$ cat src/rtl/spi_regfile_pkg.sv
// Shared types and helpers for the SPI register-file peripheral.
package spi_regfile_pkg;

    typedef enum logic [1:0] {
        IDLE   = 2'd0,
        SHIFT  = 2'd1,
        CHECK  = 2'd2,
        COMMIT = 2'd3
    } state_e;

    localparam logic RW_WRITE = 1'b1;
    localparam logic RW_READ  = 1'b0;

    function automatic int frame_w(input int addr_w, input int data_w);
        return 1 + addr_w + data_w;
    endfunction

endpackage

$ cat src/rtl/spi_regfile_sync.sv
// Two-flop synchroniser for the asynchronous SPI pins; reset value selectable
// so that chip select can come out of reset deasserted.
module spi_sync #(
    parameter logic RST_VAL = 1'b0
) (
    input  logic clk_i,
    input  logic rst_i,
    input  logic d_i,
    output logic q_o
);

    logic [1:0] sync_q;

    // Metastability chain
    always_ff @(posedge clk_i or posedge rst_i) begin
        if (rst_i) begin
            sync_q <= {2{RST_VAL}};
        end else begin
            sync_q <= {sync_q[0], d_i};
        end
    end

    assign q_o = sync_q[1];

endmodule

$ cat src/rtl/spi_regfile.sv
// Mode-0 SPI slave with a parametrised register bank; frames are checked before commit.
// Define SPI_REGFILE_READBACK_EN to build the sdo read-back path.
module spi_regfile
    import spi_regfile_pkg::*;
#(
    parameter int                NUM_REGS  = 5,
    parameter int                ADDR_W    = 7,
    parameter int                DATA_W    = 8,
    parameter logic [DATA_W-1:0] RESET_VAL = {DATA_W{1'b0}}
) (
    input  logic                         clk_i,
    input  logic                         rst_i,
    input  logic                         sclk_i,
    input  logic                         cs_n_i,
    input  logic                         sdi_i,
    output logic                         sdo_o,
    output logic [NUM_REGS*DATA_W-1:0]   regs_o,
    output logic                         wr_stb_o,
    output logic [ADDR_W-1:0]            wr_addr_o,
    output logic                         frame_err_o
);

    localparam int FRAME_W = frame_w(ADDR_W, DATA_W);
    localparam int CNT_W   = $clog2(FRAME_W + 2);
    localparam logic [ADDR_W:0] NUM_REGS_W = (ADDR_W+1)'(NUM_REGS);

    logic sclk_s, cs_n_s, sdi_s;
    logic sclk_prev_q, cs_n_prev_q;
    logic sclk_rise_s, cs_fall_s, cs_rise_s;

    state_e state_q, state_d;
    logic [CNT_W-1:0]   cnt_q, cnt_d;
    logic [FRAME_W-1:0] rx_q, rx_d;
    logic               pend_q, pend_d;
    logic [DATA_W-1:0]  regs_q [NUM_REGS];
    logic               wr_stb_q, frame_err_q;
    logic [ADDR_W-1:0]  wr_addr_q;

    logic              start_s, shift_en_s, commit_s, err_s;
    logic              len_ok_s, addr_ok_s, f_rw_s;
    logic [ADDR_W-1:0] f_addr_s;
    logic [DATA_W-1:0] f_data_s;

    spi_sync #(.RST_VAL(1'b0)) u_sync_sclk (.clk_i(clk_i), .rst_i(rst_i), .d_i(sclk_i), .q_o(sclk_s));
    spi_sync #(.RST_VAL(1'b1)) u_sync_cs   (.clk_i(clk_i), .rst_i(rst_i), .d_i(cs_n_i), .q_o(cs_n_s));
    spi_sync #(.RST_VAL(1'b0)) u_sync_sdi  (.clk_i(clk_i), .rst_i(rst_i), .d_i(sdi_i),  .q_o(sdi_s));

    // Edge-detect history
    always_ff @(posedge clk_i or posedge rst_i) begin
        if (rst_i) begin
            sclk_prev_q <= 1'b0;
            cs_n_prev_q <= 1'b1;
        end else begin
            sclk_prev_q <= sclk_s;
            cs_n_prev_q <= cs_n_s;
        end
    end

    assign sclk_rise_s = sclk_s & ~sclk_prev_q;
    assign cs_fall_s   = ~cs_n_s & cs_n_prev_q;
    assign cs_rise_s   = cs_n_s & ~cs_n_prev_q;

    assign f_rw_s   = rx_q[FRAME_W-1];
    assign f_addr_s = rx_q[DATA_W +: ADDR_W];
    assign f_data_s = rx_q[DATA_W-1:0];
    assign len_ok_s  = (cnt_q == CNT_W'(FRAME_W));
    assign addr_ok_s = ({1'b0, f_addr_s} < NUM_REGS_W);

    // FSM state register
    always_ff @(posedge clk_i or posedge rst_i) begin
        if (rst_i) begin
            state_q <= IDLE;
        end else begin
            state_q <= state_d;
        end
    end

    // FSM next state; a rising chip select takes priority over any sclk edge
    always_comb begin
        state_d = state_q;
        case (state_q)
            IDLE:    state_d = start_s ? SHIFT : IDLE;
            SHIFT:   state_d = cs_rise_s ? CHECK : SHIFT;
            CHECK:   state_d = (len_ok_s && addr_ok_s && (f_rw_s == RW_WRITE)) ? COMMIT : IDLE;
            COMMIT:  state_d = IDLE;
            default: state_d = IDLE;
        endcase
    end

    // FSM outputs
    always_comb begin
        start_s    = (state_q == IDLE) && (cs_fall_s || (pend_q && !cs_n_s));
        shift_en_s = (state_q == SHIFT) && sclk_rise_s && !cs_n_s;
        commit_s   = (state_q == COMMIT);
        err_s      = (state_q == CHECK) && (!len_ok_s || (!addr_ok_s && (f_rw_s == RW_WRITE)));
    end

    // Remember a chip-select fall that lands while a previous frame is being resolved
    always_comb begin
        pend_d = pend_q;
        if ((state_q == CHECK || state_q == COMMIT) && cs_fall_s) begin
            pend_d = 1'b1;
        end else if (state_q == IDLE) begin
            pend_d = 1'b0;
        end else begin
            pend_d = pend_q;
        end
    end

    // Receive shift register and saturating bit counter
    always_comb begin
        cnt_d = cnt_q;
        rx_d  = rx_q;
        if (start_s) begin
            cnt_d = {CNT_W{1'b0}};
            rx_d  = {FRAME_W{1'b0}};
        end else if (shift_en_s) begin
            rx_d  = {rx_q[FRAME_W-2:0], sdi_s};
            cnt_d = (cnt_q == CNT_W'(FRAME_W + 1)) ? cnt_q : cnt_q + CNT_W'(1);
        end else begin
            cnt_d = cnt_q;
            rx_d  = rx_q;
        end
    end

    // Frame state, register bank and strobes
    always_ff @(posedge clk_i or posedge rst_i) begin
        if (rst_i) begin
            cnt_q       <= {CNT_W{1'b0}};
            rx_q        <= {FRAME_W{1'b0}};
            pend_q      <= 1'b0;
            wr_stb_q    <= 1'b0;
            wr_addr_q   <= {ADDR_W{1'b0}};
            frame_err_q <= 1'b0;
            for (int i = 0; i < NUM_REGS; i++) begin
                regs_q[i] <= RESET_VAL;
            end
        end else begin
            cnt_q       <= cnt_d;
            rx_q        <= rx_d;
            pend_q      <= pend_d;
            wr_stb_q    <= commit_s;
            frame_err_q <= err_s;
            if (commit_s) begin
                wr_addr_q <= f_addr_s;
            end
            for (int i = 0; i < NUM_REGS; i++) begin
                if (commit_s && (f_addr_s == ADDR_W'(i))) begin
                    regs_q[i] <= f_data_s;
                end
            end
        end
    end

    for (genvar g = 0; g < NUM_REGS; g++) begin : g_regs
        assign regs_o[g*DATA_W +: DATA_W] = regs_q[g];
    end

    assign wr_stb_o    = wr_stb_q;
    assign wr_addr_o   = wr_addr_q;
    assign frame_err_o = frame_err_q;

`ifdef SPI_REGFILE_READBACK_EN
    localparam int TXC_W = $clog2(DATA_W + 1);

    logic              sclk_fall_s, load_s;
    logic [ADDR_W:0]   hdr_s;
    logic [DATA_W-1:0] rd_data_s;
    logic [DATA_W-1:0] tx_q, tx_d;
    logic [TXC_W-1:0]  tx_cnt_q, tx_cnt_d;
    logic              sdo_q, sdo_d;

    assign sclk_fall_s = ~sclk_s & sclk_prev_q;
    // rw plus address, including the bit arriving on this rise
    assign hdr_s  = {rx_q[ADDR_W-1:0], sdi_s};
    assign load_s = shift_en_s && (cnt_q == CNT_W'(ADDR_W)) && (hdr_s[ADDR_W] == RW_READ);

    // Read-data mux; out-of-range addresses return zero
    always_comb begin
        rd_data_s = {DATA_W{1'b0}};
        for (int i = 0; i < NUM_REGS; i++) begin
            rd_data_s = (hdr_s[ADDR_W-1:0] == ADDR_W'(i)) ? regs_q[i] : rd_data_s;
        end
    end

    // Transmit shifter: load after the header, shift one bit per sclk fall
    always_comb begin
        tx_d     = tx_q;
        tx_cnt_d = tx_cnt_q;
        sdo_d    = sdo_q;
        if (cs_n_s || (state_q != SHIFT)) begin
            tx_cnt_d = {TXC_W{1'b0}};
            sdo_d    = 1'b0;
        end else if (load_s) begin
            tx_d     = rd_data_s;
            tx_cnt_d = TXC_W'(DATA_W);
        end else if (sclk_fall_s) begin
            if (tx_cnt_q != {TXC_W{1'b0}}) begin
                sdo_d    = tx_q[DATA_W-1];
                tx_d     = {tx_q[DATA_W-2:0], 1'b0};
                tx_cnt_d = tx_cnt_q - TXC_W'(1);
            end else begin
                sdo_d = 1'b0;
            end
        end else begin
            sdo_d = sdo_q;
        end
    end

    // Transmit registers
    always_ff @(posedge clk_i or posedge rst_i) begin
        if (rst_i) begin
            tx_q     <= {DATA_W{1'b0}};
            tx_cnt_q <= {TXC_W{1'b0}};
            sdo_q    <= 1'b0;
        end else begin
            tx_q     <= tx_d;
            tx_cnt_q <= tx_cnt_d;
            sdo_q    <= sdo_d;
        end
    end

    assign sdo_o = sdo_q;
`else
    assign sdo_o = 1'b0;
`endif

endmodule

$ cat config.mk
export PLATFORM = asap7
export DESIGN_NAME = spi_regfile
export DESIGN_NICKNAME = d
export VERILOG_FILES = /design/src/rtl/spi_regfile_pkg.sv /design/src/rtl/spi_regfile_sync.sv /design/src/rtl/spi_regfile.sv
export SDC_FILE = /design/constraint.sdc
export NUM_CORES = 1
export LEC_CHECK = 0
export BUFFER_PORTS_ARGS = -buffer_cell BUFx2_ASAP7_75t_R
export CELL_PAD_IN_SITES_DETAIL_PLACEMENT = 1
export CELL_PAD_IN_SITES_GLOBAL_PLACEMENT = 1
export CORE_MARGIN = 1
export CORE_UTILIZATION = 35
export CORNER = WC
export CTS_CLUSTER_DIAMETER = 30
export CTS_CLUSTER_SIZE = 12
export DETAILED_ROUTE_END_ITERATION = 8
export PLACE_DENSITY_LB_ADDON = 0.15
export REMOVE_ABC_BUFFERS = 1
export SLEW_MARGIN = 20
export SYNTH_ARGS = -nofsm -noshare
export SYNTH_HDL_FRONTEND = slang
export SYNTH_SLANG_ARGS = --single-unit
export TNS_END_PERCENT = 10
$ cat constraint.sdc
# times in ps, capacitances in fF
create_clock -name clk_i -period 965 [get_ports clk_i]
set_clock_uncertainty 5 [all_clocks]
set_input_delay 289.5 -clock clk_i [delete_from_list [all_inputs] [get_ports clk_i]]
set_output_delay 289.5 -clock clk_i [all_outputs]
set_load 2 [all_outputs]
## After elaboration in Yosys (flattened, before gate mapping)

Index checks and enable logic that the tools add are counted.

- Flip-flop bits (word level): 81
- Input port bits: 5

- Add/subtract/negate cells: 1
- $lt $le $gt $ge: 1
- Equal/unequal tests: 10
- Muxes and demuxes: 11
- Bitwise operators: 6
- Reduce and logical (&&, ||, !) cells: 25

Operators with widths:

| operator | number |
|---|---|
| 2-to-1 mux 16 bit | 2 |
| 2-to-1 mux 5 bit | 3 |
| equality test 7 x 2 -> 1 bit, second input constant | 2 |
| logical AND 1 bit | 14 |
| equality test 5 bit, second input constant | 2 |
| one-hot mux 2 bit (4 select lines) | 1 |
| equality test 7 x 1 -> 1 bit, second input constant | 1 |
| equality test 7 x 3 -> 1 bit, second input constant | 1 |
| logical NOT 7 bit | 1 |
| < comparator 7 x 3 -> 1 bit, second input constant | 1 |
| adder 5 x 1 -> 5 bit, second input constant | 1 |
| equality test 2 bit, second input constant | 2 |
| 2-to-1 mux 2 bit | 2 |
| nonzero test 2 bit | 2 |
| AND 1 bit | 3 |
| logical NOT 1 bit | 3 |
| logical OR 1 bit | 3 |
| 2-to-1 mux 1 bit | 3 |
| inverter 1 bit | 3 |
| equality test 2 x 1 -> 1 bit, second input constant | 1 |
| logical NOT 2 bit | 1 |
| inequality test 2 bit, second input constant | 1 |
| AND reduction 2 bit | 1 |

## Depth between registers and ports, before layout

Gate-level depths: netlist of the first run.

- Depth in word-level cells: 6
- Depth in mapped cells: 8
- Gate-level depth less buffers: 5

## Modules after synthesis

Synthesis of the first run repeated with hierarchy kept, for this count alone.

- Cell total of the unflattened synthesis: 376
- Area total of the unflattened synthesis: 55.710 um^2

By module, submodules not included:

| module | instances | cells each | area an instance (um^2) |
|---|---|---|---|
| spi_regfile | 1 | 358 | 52.648 |
| spi_sync | 3 | 6 | 1.021 |

## Worst setup path after synthesis of the first run

OpenSTA, ideal clock, no wires.

- Kind: flip-flop to output port
- Start point: reg wr_addr_q[1] (netlist: wr_addr_o[1])
- End point: out wr_addr_o[1]
- Arrival time: 108.5 ps
- Required time: 670.5 ps
- Slack: 562.0 ps
- Cell stages (with the launch flop): 2
- Path buffers: 0
- Path through: DFFASRHQNx1 > INVx1

RTL lines:

| item | line | source |
|---|---|---|
| start: declaration | spi_regfile.sv:37 | `logic [ADDR_W-1:0] wr_addr_q;` |
| start signal: assignment | spi_regfile.sv:133 | `wr_addr_q <= {ADDR_W{1'b0}};` |
| start signal: assignment | spi_regfile.sv:145 | `wr_addr_q <= f_addr_s;` |
| end: declaration | spi_regfile.sv:19 | `output logic [ADDR_W-1:0] wr_addr_o,` |

No word-level cell between the ends.

## Worst setup path after layout of the first run

- Start point: reg state_q[0]
- End point: reg rx_q[5]

- Cells in the longest elaborated chain, start to end: 4

Ends and longest elaborated chain:

| item | line | source |
|---|---|---|
| start: declaration | spi_regfile.sv:31 | `state_e state_q, state_d;` |
| start signal: assignment | spi_regfile.sv:74 | `state_q <= state_d;` |
| equality test 2 x 1 -> 1 bit | spi_regfile.sv:93 | `shift_en_s = (state_q == SHIFT) && sclk_rise_s && !cs_n_s;` |
| logical AND 1 bit (2 in series) | spi_regfile.sv:93 |  |
| nonzero test 2 bit (no source line) | -- |  |
| end signal: assignment | spi_regfile.sv:130 | `rx_q <= {FRAME_W{1'b0}};` |
| end signal: assignment | spi_regfile.sv:140 | `rx_q <= rx_d;` |
| end: declaration | spi_regfile.sv:33 | `logic [FRAME_W-1:0] rx_q, rx_d;` |

Several ways; a longest one is shown, not always the timed one.
A chain may end at the register's enable or synchronous reset.

==> metrics.log, run 1 <==
INFO  metric wire_length_reported_by_the_detailed_router = 934 µm
INFO  metric ys_top_cells_by_count = DFFASRHQNx1_ASAP7_75t_R (81), INVx1_ASAP7_75t_R (62), OA21x2_ASAP7_75t_R (49)
INFO  metric die_w = 14.3 µm
INFO  metric synth_largest_type_area_fraction = 58.0%
INFO  metric postLayoutCoreUtil = 41.8%
INFO  metric via_count = 3,181
INFO  metric postCtsSetupRepairBufs = 0
INFO  metric cp_slowest_cell = DFFASRHQNx1_ASAP7_75t_R
INFO  metric cts-htree-levels = 3
INFO  metric tritoncts_num_sinks = 81
INFO  metric clock.fmax = 1790 MHz
INFO  metric critical-path-top-delay-family = simple AND/OR/NAND/NOR gates
INFO  metric post_synth_num_cell_types = 30
INFO  metric max_cap_violation_count = 0
INFO  metric crit_path_end_kind = register
INFO  metric number_of_global_route_vias_before_repair = 3,015
INFO  metric rows = 45
INFO  metric syn_area = 52.9 µm²
INFO  metric nets = 454
INFO  metric clock-root-buffer = BUFx4_ASAP7_75t_R
INFO  metric gpl.final_weighted_congestion = 0.509
INFO  metric cp_max_fo = 16
INFO  metric ys.flop_type = DFFASRHQNx1_ASAP7_75t_R
INFO  metric antenna_cells_inserted = 0
INFO  metric timing.rr.end = rx_q[5]
INFO  metric post-place-cells = 528
INFO  metric run_status = complete, no violations
INFO  metric unrepaired_setup_endpoints_after_global_routing = false
INFO  metric dp_hpwl = 643 µm
INFO  metric cp-startpoint = state_q[0]
INFO  metric initial_cell_density_of_the_core = 35.5%
INFO  metric gr-usage-all-layers = 5.89%
INFO  metric detailedRoute.firstIterationViolations = 132
INFO  metric dpl-instance-area = 60.5 µm²
INFO  metric grt_start_max_net_pins = 52
INFO  metric area_delta_synth_final = 17.7%
INFO  metric timing_worst_slew_pin_value = 224 ps
INFO  metric drt-vias-per-instance = 5.85
INFO  metric proportion_of_layout_cells_with_a_drive_suffix_above_1 = 30.0%
INFO  metric place.port_buffers = 53
INFO  metric portion_of_total_power_attributed_to_combinational_logic = 20.0%
INFO  metric core_region_area = 149 µm²
INFO  metric totalNegativeSetupSlack = 0 ps
INFO  metric global_route_wire_length_before_repair = 1.51 mm
INFO  metric required = 1018 ps
INFO  metric reg2reg_from = state_q[0]
INFO  metric holdBufCountCts = 0
INFO  metric clockPowerShare = 35.3%
INFO  metric floorplan.die_area = 204 µm²
INFO  metric io_pins = 55
INFO  metric cts_resized = 0
INFO  metric sequential_fraction_of_the_synthesis_area = 58.0%
INFO  metric count_of_placed_standard_cells_in_the_final_layout_fillers_left_out = 544
INFO  metric finish.instance_area = 62.3 µm²
INFO  metric post_drt_wl_per_cell = 1.72 µm
INFO  metric critical-path-max-stage-delay = 145 ps
INFO  metric crit_buf_inv = 1
INFO  metric global_route.overflow_total = 0
INFO  metric netSwitchingFraction = 32.3%
INFO  metric worst-r2r-setup-slack = 405 ps
INFO  metric final_max_slew_viol_count = 0
INFO  metric clock_latency = 94 ps
INFO  metric route.m4.wl = 45 µm
INFO  metric synth_area_per_cell = 0.161 µm²
INFO  metric hold_class = register to register
INFO  metric drcViolationCount = 0
INFO  metric finalSetupViolations = 0
INFO  metric timing.final.hold_violations = 0
INFO  metric m3RoutedLength = 471 µm
INFO  metric criticalPathCategory = register to register
INFO  metric p_leak = 616 nW
INFO  metric worstSetupEndpoint = rx_q[5]
INFO  metric synthTopCellsByArea = DFFASRHQNx1_ASAP7_75t_R (58%), OA21x2_ASAP7_75t_R (9.4%), NAND2x1_ASAP7_75t_R (7.9%), INVx1_ASAP7_75t_R (5.1%), OAI22x1_ASAP7_75t_R (4.4%)
INFO  metric share_seq_of_total_power = 44.7%
INFO  metric first_pass_iters = 3
INFO  metric slew_headroom = 30.0%
INFO  metric fin_crit_sh = 58.0%
INFO  metric number_of_cells_produced_by_synthesis = 329
INFO  metric timing.critical_path.from_type = register
INFO  metric tritoncts = built
INFO  metric path_cells = NOR2x1, NAND3x1, BUFx2, NAND2x2, OAI22x1
INFO  metric vdd.ir_drop.worst = 0.000646 V
INFO  metric final.fill_count = 927
INFO  metric clockBufferDepth = 2
INFO  metric p_sw = 0.0458 mW
INFO  metric cts_buffers = 9
INFO  metric arrival = 613 ps
INFO  metric ff2ff_path_depth = 5
INFO  metric yosysMostFrequentCell = DFFASRHQNx1_ASAP7_75t_R
INFO  metric min_path_cells = 1
INFO  metric internal_portion_of_total_power = 0.0956 mW
INFO  metric cts.clk_slew.worst_paths = 35 ps
INFO  metric post-route-min-period = 560 ps
INFO  metric route.layer.m2.wl = 381 µm
INFO  metric cp.depth = 5
INFO  metric synth_seq_cells = 81
INFO  metric synth.yosys.warnings = 1
INFO  metric detail-route-antenna-nets = 0
INFO  metric netlist.top_cell.by_area = DFFASRHQNx1_ASAP7_75t_R
INFO  metric p_per_area = 2280 nW/µm²
INFO  metric fp.dieH = 14.3 µm
INFO  metric synth-async-reset-ratio = 100%
-- registers in the layout, indices dropped and copies added (netlist names) --
name and count:
regs_o 40, state_q 2, u_sync_sclk.sync_q 2, u_sync_sdi.sync_q 2, wr_addr_o 7, rx_q 16, cnt_q 5, cs_n_prev_q 1
u_sync_cs.sync_q 2, frame_err_o 1, pend_q 1, wr_stb_o 1, sclk_prev_q 1
-- kinds of logic after synthesis --
group           Yosys count  share of synthesized area, %
simple gates             80                          15.2
buf+inv                  89                          10.2
flops                    81                          58.0
compound gates           75                          15.8
xor+xnor                  2                         0.606
other cells               2                         0.165
-- placed cells by master (no fill, tap or decap), drive strengths merged --
cell type,netlist,final
OR4,1,1
OR2,2,2
XNOR2,2,2
BUF,26,68
AND4,8,8
NOR2,4,4
OAI22,16,16
TIELO,1,1
NOR3,3,3
OAI21,3,3
NAND3,2,2
OA211,2,2
TIEHI,1,81
AND3,3,3
DFFASRHQN,81,81
AO21,5,5
OA21,49,49
INV,63,66
AND2,5,5
AND5,3,3
NAND2,49,49
-- through the flow --
| step | power [mW] | hold WS [ps] | worst slack (ps) |
|---|---|---|---|
| 3_3_place_gp | 0.0938 | 62.4 | 419 |
| 2_1_floorplan | 0.0850 | 62.2 | 170 |
| 6_report | 0.142 | 62.4 | 405 |
| 5_1_grt | 0.148 | 64.7 | 387 |
| 4_1_cts | 0.144 | 62.6 | 405 |
| 3_5_place_dp | 0.0939 | 63.3 | 409 |
-- worst register-to-register path, delay by kind of cell, from the launching register on --
kind	cells	stage delay [ps]
and+or+nand+nor	3	228
DFF	1	145
AOI/OAI and AO/OA	1	38
buffers and inverters	1	110
-- layer usage --
| metal | global-route usage, % | vias to the layer above | part of all wire (%) |
|---|---|---|---|
| M7 | 0 | - | 0 |
| M6 | 0 | 0 | 0 |
| M5 | 2.73 | 0 | 3.9 |
| M4 | 1.80 | 50 | 4.8 |
| M3 | 11.6 | 113 | 50 |
| M2 | 12.8 | 1834 | 41 |
| M1 | - | 1184 | - |
-- how the worst min path moves through the flow --
stage,from,to
6_report,u_sync_cs.sync_q[0],u_sync_cs.sync_q[1]
5_1_grt,u_sync_cs.sync_q[0],u_sync_cs.sync_q[1]
4_1_cts,u_sync_sclk.sync_q[0],u_sync_sclk.sync_q[1]
3_5_place_dp,u_sync_sclk.sync_q[0],u_sync_sclk.sync_q[1]
3_3_place_gp,u_sync_cs.sync_q[0],u_sync_cs.sync_q[1]
2_1_floorplan,u_sync_cs.sync_q[0],u_sync_cs.sync_q[1]
-- final cells by class --
class	instances	area, µm²	area share [%]
clock buffer	13	1.52	2.43
clock inverter	3	0.277	0.445
inverter	63	2.87	4.61
multi-input combinational	157	16.7	26.8
sequential	81	30.7	49.3
tap	90	2.62	4.21
tie	82	3.59	5.76
timing repair buffer	55	4.01	6.44
-- power by group through the flow --
| stage | Clock (mW) | Sequential (mW) | Combinational, mW |
|---|---|---|---|
| 5_1_grt | 0.0542 | 0.0639 | 0.0303 |
| 2_1_floorplan | 0 | 0.0647 | 0.0203 |
| 3_5_place_dp | 0 | 0.0652 | 0.0287 |
| 3_3_place_gp | 0 | 0.0652 | 0.0286 |
| 6_report | 0.0501 | 0.0636 | 0.0284 |
| 4_1_cts | 0.0515 | 0.0636 | 0.0289 |
No activity file was read; power rests on OpenSTA's default activity.
==> inputs of run 2 (changes only) <==
- clock period: 965 -> 550 ps (I/O delays scaled with it)
==> run 2 against run 1 <==
Net effect: die area unchanged; non-clock buffer count up 3; largest power group unchanged; sequential cell count unchanged; total power is 75% higher; wire length up 0.43%; clock power up 75%; largest cell class unchanged; combinational power grew 75%; fmax increased by 26%; core utilization up 0.23 points.
==> metrics.log, run 2 (same netlist as run 1, synthesis figures left out) <==
INFO  metric run_status = complete, no violations
INFO  metric arrival = 506 ps (-107 ps)
INFO  metric die_w = 14.3 µm (unchanged)
INFO  metric cp-startpoint = state_q[0]
INFO  metric hold_class = register to register
INFO  metric cts_resized = 0 (unchanged)
INFO  metric cts_buffers = 9 (unchanged)
INFO  metric drt-vias-per-instance = 5.75 (-1.7%)
INFO  metric gr-usage-all-layers = 5.88% (-0.0074 points)
INFO  metric timing.critical_path.from_type = register
INFO  metric most_used_cells_in_the_layout_excluding_fill_and_tap_cells = DFFASRHQNx1_ASAP7_75t_R (81), TIEHIx1_ASAP7_75t_R (81), INVx1_ASAP7_75t_R (61), BUFx2_ASAP7_75t_R (59), OA21x2_ASAP7_75t_R (49)
INFO  metric detail-route-antenna-nets = 0 (unchanged)
INFO  metric place.port_buffers = 53 (unchanged)
INFO  metric global_route_wire_length_before_repair = 1.53 mm (+1.3%)
INFO  metric cts-htree-levels = 3 (unchanged)
INFO  metric largest_reg_flops = 40 (unchanged)
INFO  metric antenna_cells_inserted = 0 (unchanged)
INFO  metric vdd.ir_drop.worst = 0.00106 V (+64%)
INFO  metric tritoncts_num_sinks = 81 (unchanged)
INFO  metric detailedRoute.firstIterationViolations = 67 (-49%)
INFO  metric tritoncts = built
INFO  metric critical-path-max-stage-delay = 148 ps (+3 ps)
INFO  metric p_leak = 627 nW (+1.7%)
INFO  metric drcViolationCount = 0 (unchanged)
INFO  metric area_delta_synth_final = 18.4%
INFO  metric clock-root-buffer = BUFx4_ASAP7_75t_R
INFO  metric proportion_of_layout_cells_with_a_drive_suffix_above_1 = 30.4% (+0.46 points)
INFO  metric timing.rr.end = regs_o[7]
INFO  metric holdBufCountCts = 0 (unchanged)
INFO  metric ff2ff_path_depth = 5 (unchanged)
INFO  metric post-route-min-period = 444 ps (-116 ps)
INFO  metric clockBufferDepth = 2 (unchanged)
INFO  metric worstHoldEndpoint = u_sync_cs.sync_q[1]
INFO  metric grt_start_max_net_pins = 42 (-19%)
INFO  metric timing.final.hold_violations = 0 (unchanged)
INFO  metric post_drt_wl_per_cell = 1.71 µm (-0.12%)
INFO  metric clock.fmax = 2250 MHz (+26%)
INFO  metric final_max_slew_viol_count = 0 (unchanged)
INFO  metric clock_latency = 94 ps (about the same)
INFO  metric path_cells = OR2x6, INVx6, AND4x1, BUFx2, OA21x2
INFO  metric worst_hold_startpoint = u_sync_cs.sync_q[0]
INFO  metric p_per_area = 3980 nW/µm² (+74%)
INFO  metric via_count = 3,143 (-1.2%)
INFO  metric cp_slowest_cell = DFFASRHQNx1_ASAP7_75t_R
INFO  metric timing_worst_slew_pin_value = 213 ps (-11.5 ps)
INFO  metric initial_cell_density_of_the_core = 35.5% (unchanged)
INFO  metric crit_path_end_kind = register
INFO  metric reg2reg_from = state_q[0]
INFO  metric postLayoutCoreUtil = 42.1% (+0.23 points)
INFO  metric totalNegativeSetupSlack = 0 ps (unchanged)
INFO  metric core_region_area = 149 µm² (unchanged)
INFO  metric fin_crit_sh = 80.8% (+23 points)
INFO  metric max_cap_violation_count = 0 (unchanged)
INFO  metric required = 612 ps (-407 ps)
INFO  metric slew_headroom = 33.5% (+3.6 points)
INFO  metric finalSetupViolations = 0 (unchanged)
INFO  metric final.fill_count = 930 (+0.32%)
INFO  metric floorplan.die_area = 204 µm² (unchanged)
INFO  metric rows = 45 (unchanged)
INFO  metric wire_length_reported_by_the_detailed_router = 938 µm (+0.43%)
INFO  metric first_pass_iters = 3 (unchanged)
INFO  metric io_pins = 55 (unchanged)
INFO  metric unrepaired_setup_endpoints_after_global_routing = false
INFO  metric crit_buf_inv = 2 (+1)
INFO  metric dp_hpwl = 644 µm (+0.19%)
INFO  metric postCtsSetupRepairBufs = 0 (unchanged)
INFO  metric cp_max_fo = 16 (unchanged)
INFO  metric number_of_global_route_vias_before_repair = 3,148 (+4.4%)
INFO  metric gpl.final_weighted_congestion = 0.507 (-0.37%)
INFO  metric fp.dieH = 14.3 µm (unchanged)
INFO  metric p_total = 0.249 mW (+75%)
INFO  metric nets = 457 (+0.66%)
INFO  metric worst-r2r-setup-slack = 106 ps (-299 ps)
INFO  metric cts.clk_slew.worst_paths = 34 ps (about the same)
INFO  metric critical-path-top-delay-family = flip-flops
INFO  metric criticalPathCategory = register to register
INFO  metric min_path_cells = 1 (unchanged)
INFO  metric global_route.overflow_total = 0 (unchanged)
[run 2: worst max-delay path by stage]
stage / to / cells after the start
6_report: regs_o[7] / 5
5_1_grt: regs_o[7] / 5
4_1_cts: regs_o[3] / 5
3_5_place_dp: regs_o[1] / 5
3_3_place_gp: regs_o[1] / 5
2_1_floorplan: cs_n_prev_q / 1
[run 2: cell type report]
type                       count  area [µm²]  share of cell area (%)
inverter                      63        2.87                    4.58
timing repair buffer          58        4.37                    6.98
clock inverter                 1      0.0875                   0.140
sequential                    81        30.7                    49.0
clock buffer                  15        1.69                    2.70
multi-input combinational    157        16.7                    26.7
tap                           90        2.62                    4.19
tie                           82        3.59                    5.72
[run 2: through the flow]
stage               hold WS (ps)  setup slack, ps  instances  instance area (µm²)
floorplan                   62.2             -120        383                 53.8
global placement            62.6              111        531                 60.9
detailed placement          63.2              103        531                 60.9
CTS                         59.6              101        547                 62.7
global route                55.5             90.1        547                 62.7
finish                      62.3              106        547                 62.7
[run 2: per-layer routing]
| metal | share of wire [%] | track usage, % | routed length [µm] |
|---|---|---|---|
| M2 | 42 | 12.7 | 394 |
| M6 | 0 | 0 | 0 |
| M7 | 0 | 0 | 0 |
| M3 | 50 | 11.7 | 467 |
| M5 | 3.8 | 2.53 | 36 |
| M4 | 4.3 | 1.85 | 40 |
[run 2: worst register-to-register path, stage by stage, from the launching register on]
cell,delay [ps]
DFFASRHQNx1_ASAP7_75t_R,148
OR2x6_ASAP7_75t_R,64
INVx6_ASAP7_75t_R,25
AND4x1_ASAP7_75t_R,49
BUFx2_ASAP7_75t_R,69
OA21x2_ASAP7_75t_R,59
[run 2: where the power goes]
group	switching (mW)	internal [mW]	total, mW
logic	0.0274	0.0220	0.0498
clock network	0.0445	0.0433	0.0878
registers	0.00647	0.105	0.111
==> inputs of run 3 (changes only) <==
- ABC_AREA: unset -> 1
- clock period: 550 -> 420 ps (I/O delays scaled with it)
==> run 3 against run 2 <==
Net effect: fmax increased by 13%; wire length increased by 15%; synthesized area increased by 6.8%; worst hold slack got worse by 39 ps; clock-buffer cell count unchanged; sequential power increased by 6%; first-iteration DRC count increased by 1.5%; critical path type unchanged.
==> metrics.log, run 3 <==
INFO  metric clock-root-buffer = BUFx4_ASAP7_75t_R
INFO  metric netlist.top_cell.by_area = DFFASRHQNx1_ASAP7_75t_R
INFO  metric finalSetupViolations = 0 (unchanged)
INFO  metric post-place-cells = 609 (+15%)
INFO  metric post-route-min-period = 392 ps (-52.6 ps)
INFO  metric max_cap_violation_count = 0 (unchanged)
INFO  metric final.fill_count = 1,011 (+8.7%)
INFO  metric synth.yosys.warnings = 1 (unchanged)
INFO  metric cts-htree-levels = 3 (unchanged)
INFO  metric clock_latency = 94 ps (about the same)
INFO  metric p_leak = 711 nW (+13%)
INFO  metric timing.rr.end = cnt_q[1]
INFO  metric clockBufferDepth = 2 (unchanged)
INFO  metric holdBufCountCts = 0 (unchanged)
INFO  metric ff2ff_path_depth = 6 (+1)
INFO  metric postCtsSetupRepairBufs = 0 (unchanged)
INFO  metric timing.final.hold_violations = 0 (unchanged)
INFO  metric dp_hpwl = 821 µm (+27%)
INFO  metric sequential_fraction_of_the_synthesis_area = 54.3% (-3.7 points)
INFO  metric synth_area_per_cell = 0.148 µm² (-8.0%)
INFO  metric detail-route-antenna-nets = 0 (unchanged)
INFO  metric run_status = complete, no violations
INFO  metric cts.clk_slew.worst_paths = 36 ps (+2 ps)
INFO  metric tritoncts = built
INFO  metric fin_crit_sh = 93.2% (+12 points)
INFO  metric reg2reg_from = state_q[0]
INFO  metric criticalPathCategory = register to register
INFO  metric worstSetupEndpoint = cnt_q[1]
INFO  metric drcViolationCount = 0 (unchanged)
INFO  metric layout.cells.most_common = INVx1_ASAP7_75t_R
INFO  metric syn_area = 56.5 µm² (+6.8%)
INFO  metric post_drt_wl_per_cell = 1.72 µm (+0.40%)
INFO  metric synthTopCellsByArea = DFFASRHQNx1_ASAP7_75t_R (54%), OAI21x1_ASAP7_75t_R (9.1%), NAND2x1_ASAP7_75t_R (8.5%), INVx1_ASAP7_75t_R (6.4%), AO21x1_ASAP7_75t_R (4.2%)
INFO  metric global_route_wire_length_before_repair = 1.75 mm (+14%)
INFO  metric post_layout_worst_setup_margin = 28.5 ps (-77.4 ps)
INFO  metric die_w = 14.7 µm (+2.9%)
INFO  metric crit_path_end_kind = register
INFO  metric first_pass_iters = 3 (unchanged)
INFO  metric drt-vias-per-instance = 5.71 (-0.59%)
INFO  metric floorplan.die_area = 216 µm² (+5.8%)
INFO  metric initial_cell_density_of_the_core = 36.0% (+0.48 points)
INFO  metric required = 477 ps (-135 ps)
INFO  metric ys.flop_type = DFFASRHQNx1_ASAP7_75t_R
INFO  metric gr-usage-all-layers = 6.51% (+0.63 points)
INFO  metric final_max_slew_viol_count = 0 (unchanged)
INFO  metric count_of_placed_standard_cells_in_the_final_layout_fillers_left_out = 625 (+14%)
INFO  metric timing_worst_slew_pin_value = 128 ps (-84.4 ps)
INFO  metric worst-r2r-setup-slack = 28 ps (-77 ps)
INFO  metric cts_resized = 0 (unchanged)
INFO  metric cp_max_fo = 4 (-12)
INFO  metric via_count = 3,570 (+14%)
INFO  metric detailedRoute.firstIterationViolations = 68 (+1.5%)
INFO  metric most_used_cells_in_the_layout_excluding_fill_and_tap_cells = INVx1_ASAP7_75t_R (82), DFFASRHQNx1_ASAP7_75t_R (81), TIEHIx1_ASAP7_75t_R (81), BUFx2_ASAP7_75t_R (66), NAND2x1_ASAP7_75t_R (55)
INFO  metric p_per_area = 4090 nW/µm² (+3.0%)
INFO  metric core_region_area = 157 µm² (+5.4%)
INFO  metric synth_largest_type_area_fraction = 54.3% (-3.7 points)
INFO  metric ys_top_cells_by_count = INVx1_ASAP7_75t_R (83), DFFASRHQNx1_ASAP7_75t_R (81), NAND2x1_ASAP7_75t_R (55)
INFO  metric area_delta_synth_final = 21.4%
INFO  metric antenna_cells_inserted = 0 (unchanged)
INFO  metric post_synth_num_cell_types = 26 (-13%)
INFO  metric number_of_global_route_vias_before_repair = 3,587 (+14%)
INFO  metric proportion_of_layout_cells_with_a_drive_suffix_above_1 = 19.7% (-11 points)
INFO  metric timing.critical_path.from_type = register
INFO  metric synth_seq_cells = 81 (unchanged)
INFO  metric hold_class = primary input to register
INFO  metric largest_reg_flops = 40 (unchanged)
INFO  metric tritoncts_num_sinks = 81 (unchanged)
INFO  metric unrepaired_setup_endpoints_after_global_routing = false
INFO  metric wire_length_reported_by_the_detailed_router = 1.08 mm (+15%)
INFO  metric rows = 46 (+2.2%)
INFO  metric slew_headroom = 59.9% (+26 points)
INFO  metric number_of_cells_produced_by_synthesis = 382 (+16%)
INFO  metric post-place-ws = 29.3 ps (-74.2 ps)
INFO  metric clock.fmax = 2550 MHz (+13%)
INFO  metric gpl.final_weighted_congestion = 0.532 (+4.8%)
INFO  metric cp-startpoint = state_q[0]
INFO  metric vdd.ir_drop.worst = 0.00134 V (+27%)
INFO  metric nets = 533 (+17%)
INFO  metric yosysMostFrequentCell = INVx1_ASAP7_75t_R
INFO  metric cts_buffers = 9 (unchanged)
INFO  metric io_pins = 55 (unchanged)
INFO  metric global_route.overflow_total = 0 (unchanged)
INFO  metric arrival = 449 ps (-57 ps)
INFO  metric place.port_buffers = 53 (unchanged)
INFO  metric grt_start_max_net_pins = 42 (unchanged)
INFO  metric fp.dieH = 14.7 µm (+2.9%)
INFO  metric synth-async-reset-ratio = 100% (unchanged)
## run 3: cells by family after synthesis
group                     share of synthesized area (%)
AOI/OAI and AO/OA                                  17.6
xor gates and xnor gates                          0.567
buffers and inverters                              8.85
DFF                                                54.3
other                                             0.155
and+or+nand+nor                                    18.5
## run 3: power breakdown
group / switching [mW] / internal (mW) / total [mW]
logic: 0.0312 / 0.0165 / 0.0482
registers: 0.00580 / 0.112 / 0.118
clock network: 0.0578 / 0.0567 / 0.115
## run 3: per-layer routing
layer	GRT usage (%)	part of all wire [%]	vias up	routed length [µm]
M4	2.05	5.7	41	61
M7	0	0	-	0
M2	14.1	41	2028	439
M1	-	-	1387	-
M3	13.1	50	114	537
M6	0	0	0	0
M5	2.70	3.4	0	37
## run 3: area by class of cell
class | count | area, µm² | area share (%)
well taps | 92 | 2.68 | 3.91
multi-input cells | 200 | 20.7 | 30.2
inverters | 84 | 3.72 | 5.42
clock buffers | 15 | 1.69 | 2.46
flip-flops and latches | 81 | 30.7 | 44.8
clock inverters | 1 | 0.0875 | 0.127
repair buffers | 70 | 5.41 | 7.88
tie cells | 82 | 3.59 | 5.23
## run 3: how the worst min path moves through the flow
stage / start / cells past startpoint / slack, ps / end
2_1_floorplan: u_sync_cs.sync_q[0] / 1 / 62 / u_sync_cs.sync_q[1]
3_3_place_gp: u_sync_sclk.sync_q[0] / 1 / 62 / u_sync_sclk.sync_q[1]
3_5_place_dp: u_sync_sclk.sync_q[0] / 1 / 64 / u_sync_sclk.sync_q[1]
4_1_cts: cs_n_i / 1 / 18 / u_sync_cs.sync_q[0]
5_1_grt: sclk_i / 1 / 11 / u_sync_sclk.sync_q[0]
6_report: cs_n_i / 1 / 23 / u_sync_cs.sync_q[0]
## run 3: worst max-delay path: stages, from the launching register on
cell                     delay, ps
DFFASRHQNx1_ASAP7_75t_R        124
BUFx2_ASAP7_75t_R               56
NAND3x1_ASAP7_75t_R             32
NOR2x1_ASAP7_75t_R              39
NOR2x1_ASAP7_75t_R              45
NOR2x1_ASAP7_75t_R              36
OAI21x1_ASAP7_75t_R             23
## run 3: stage by stage
stage          cell area [µm²]  hold WS, ps  power (mW)  TNS (ps)  util, %
6_report                  68.6         23.1       0.281         0     43.7
5_1_grt                   68.6         11.0       0.293         0     43.7
4_1_cts                   68.6         18.1       0.284         0     43.7
3_5_place_dp              66.8         63.9       0.170         0     42.6
2_1_floorplan             58.7         62.2       0.159     -8908        -
3_3_place_gp              66.8         62.3       0.169         0     42.6
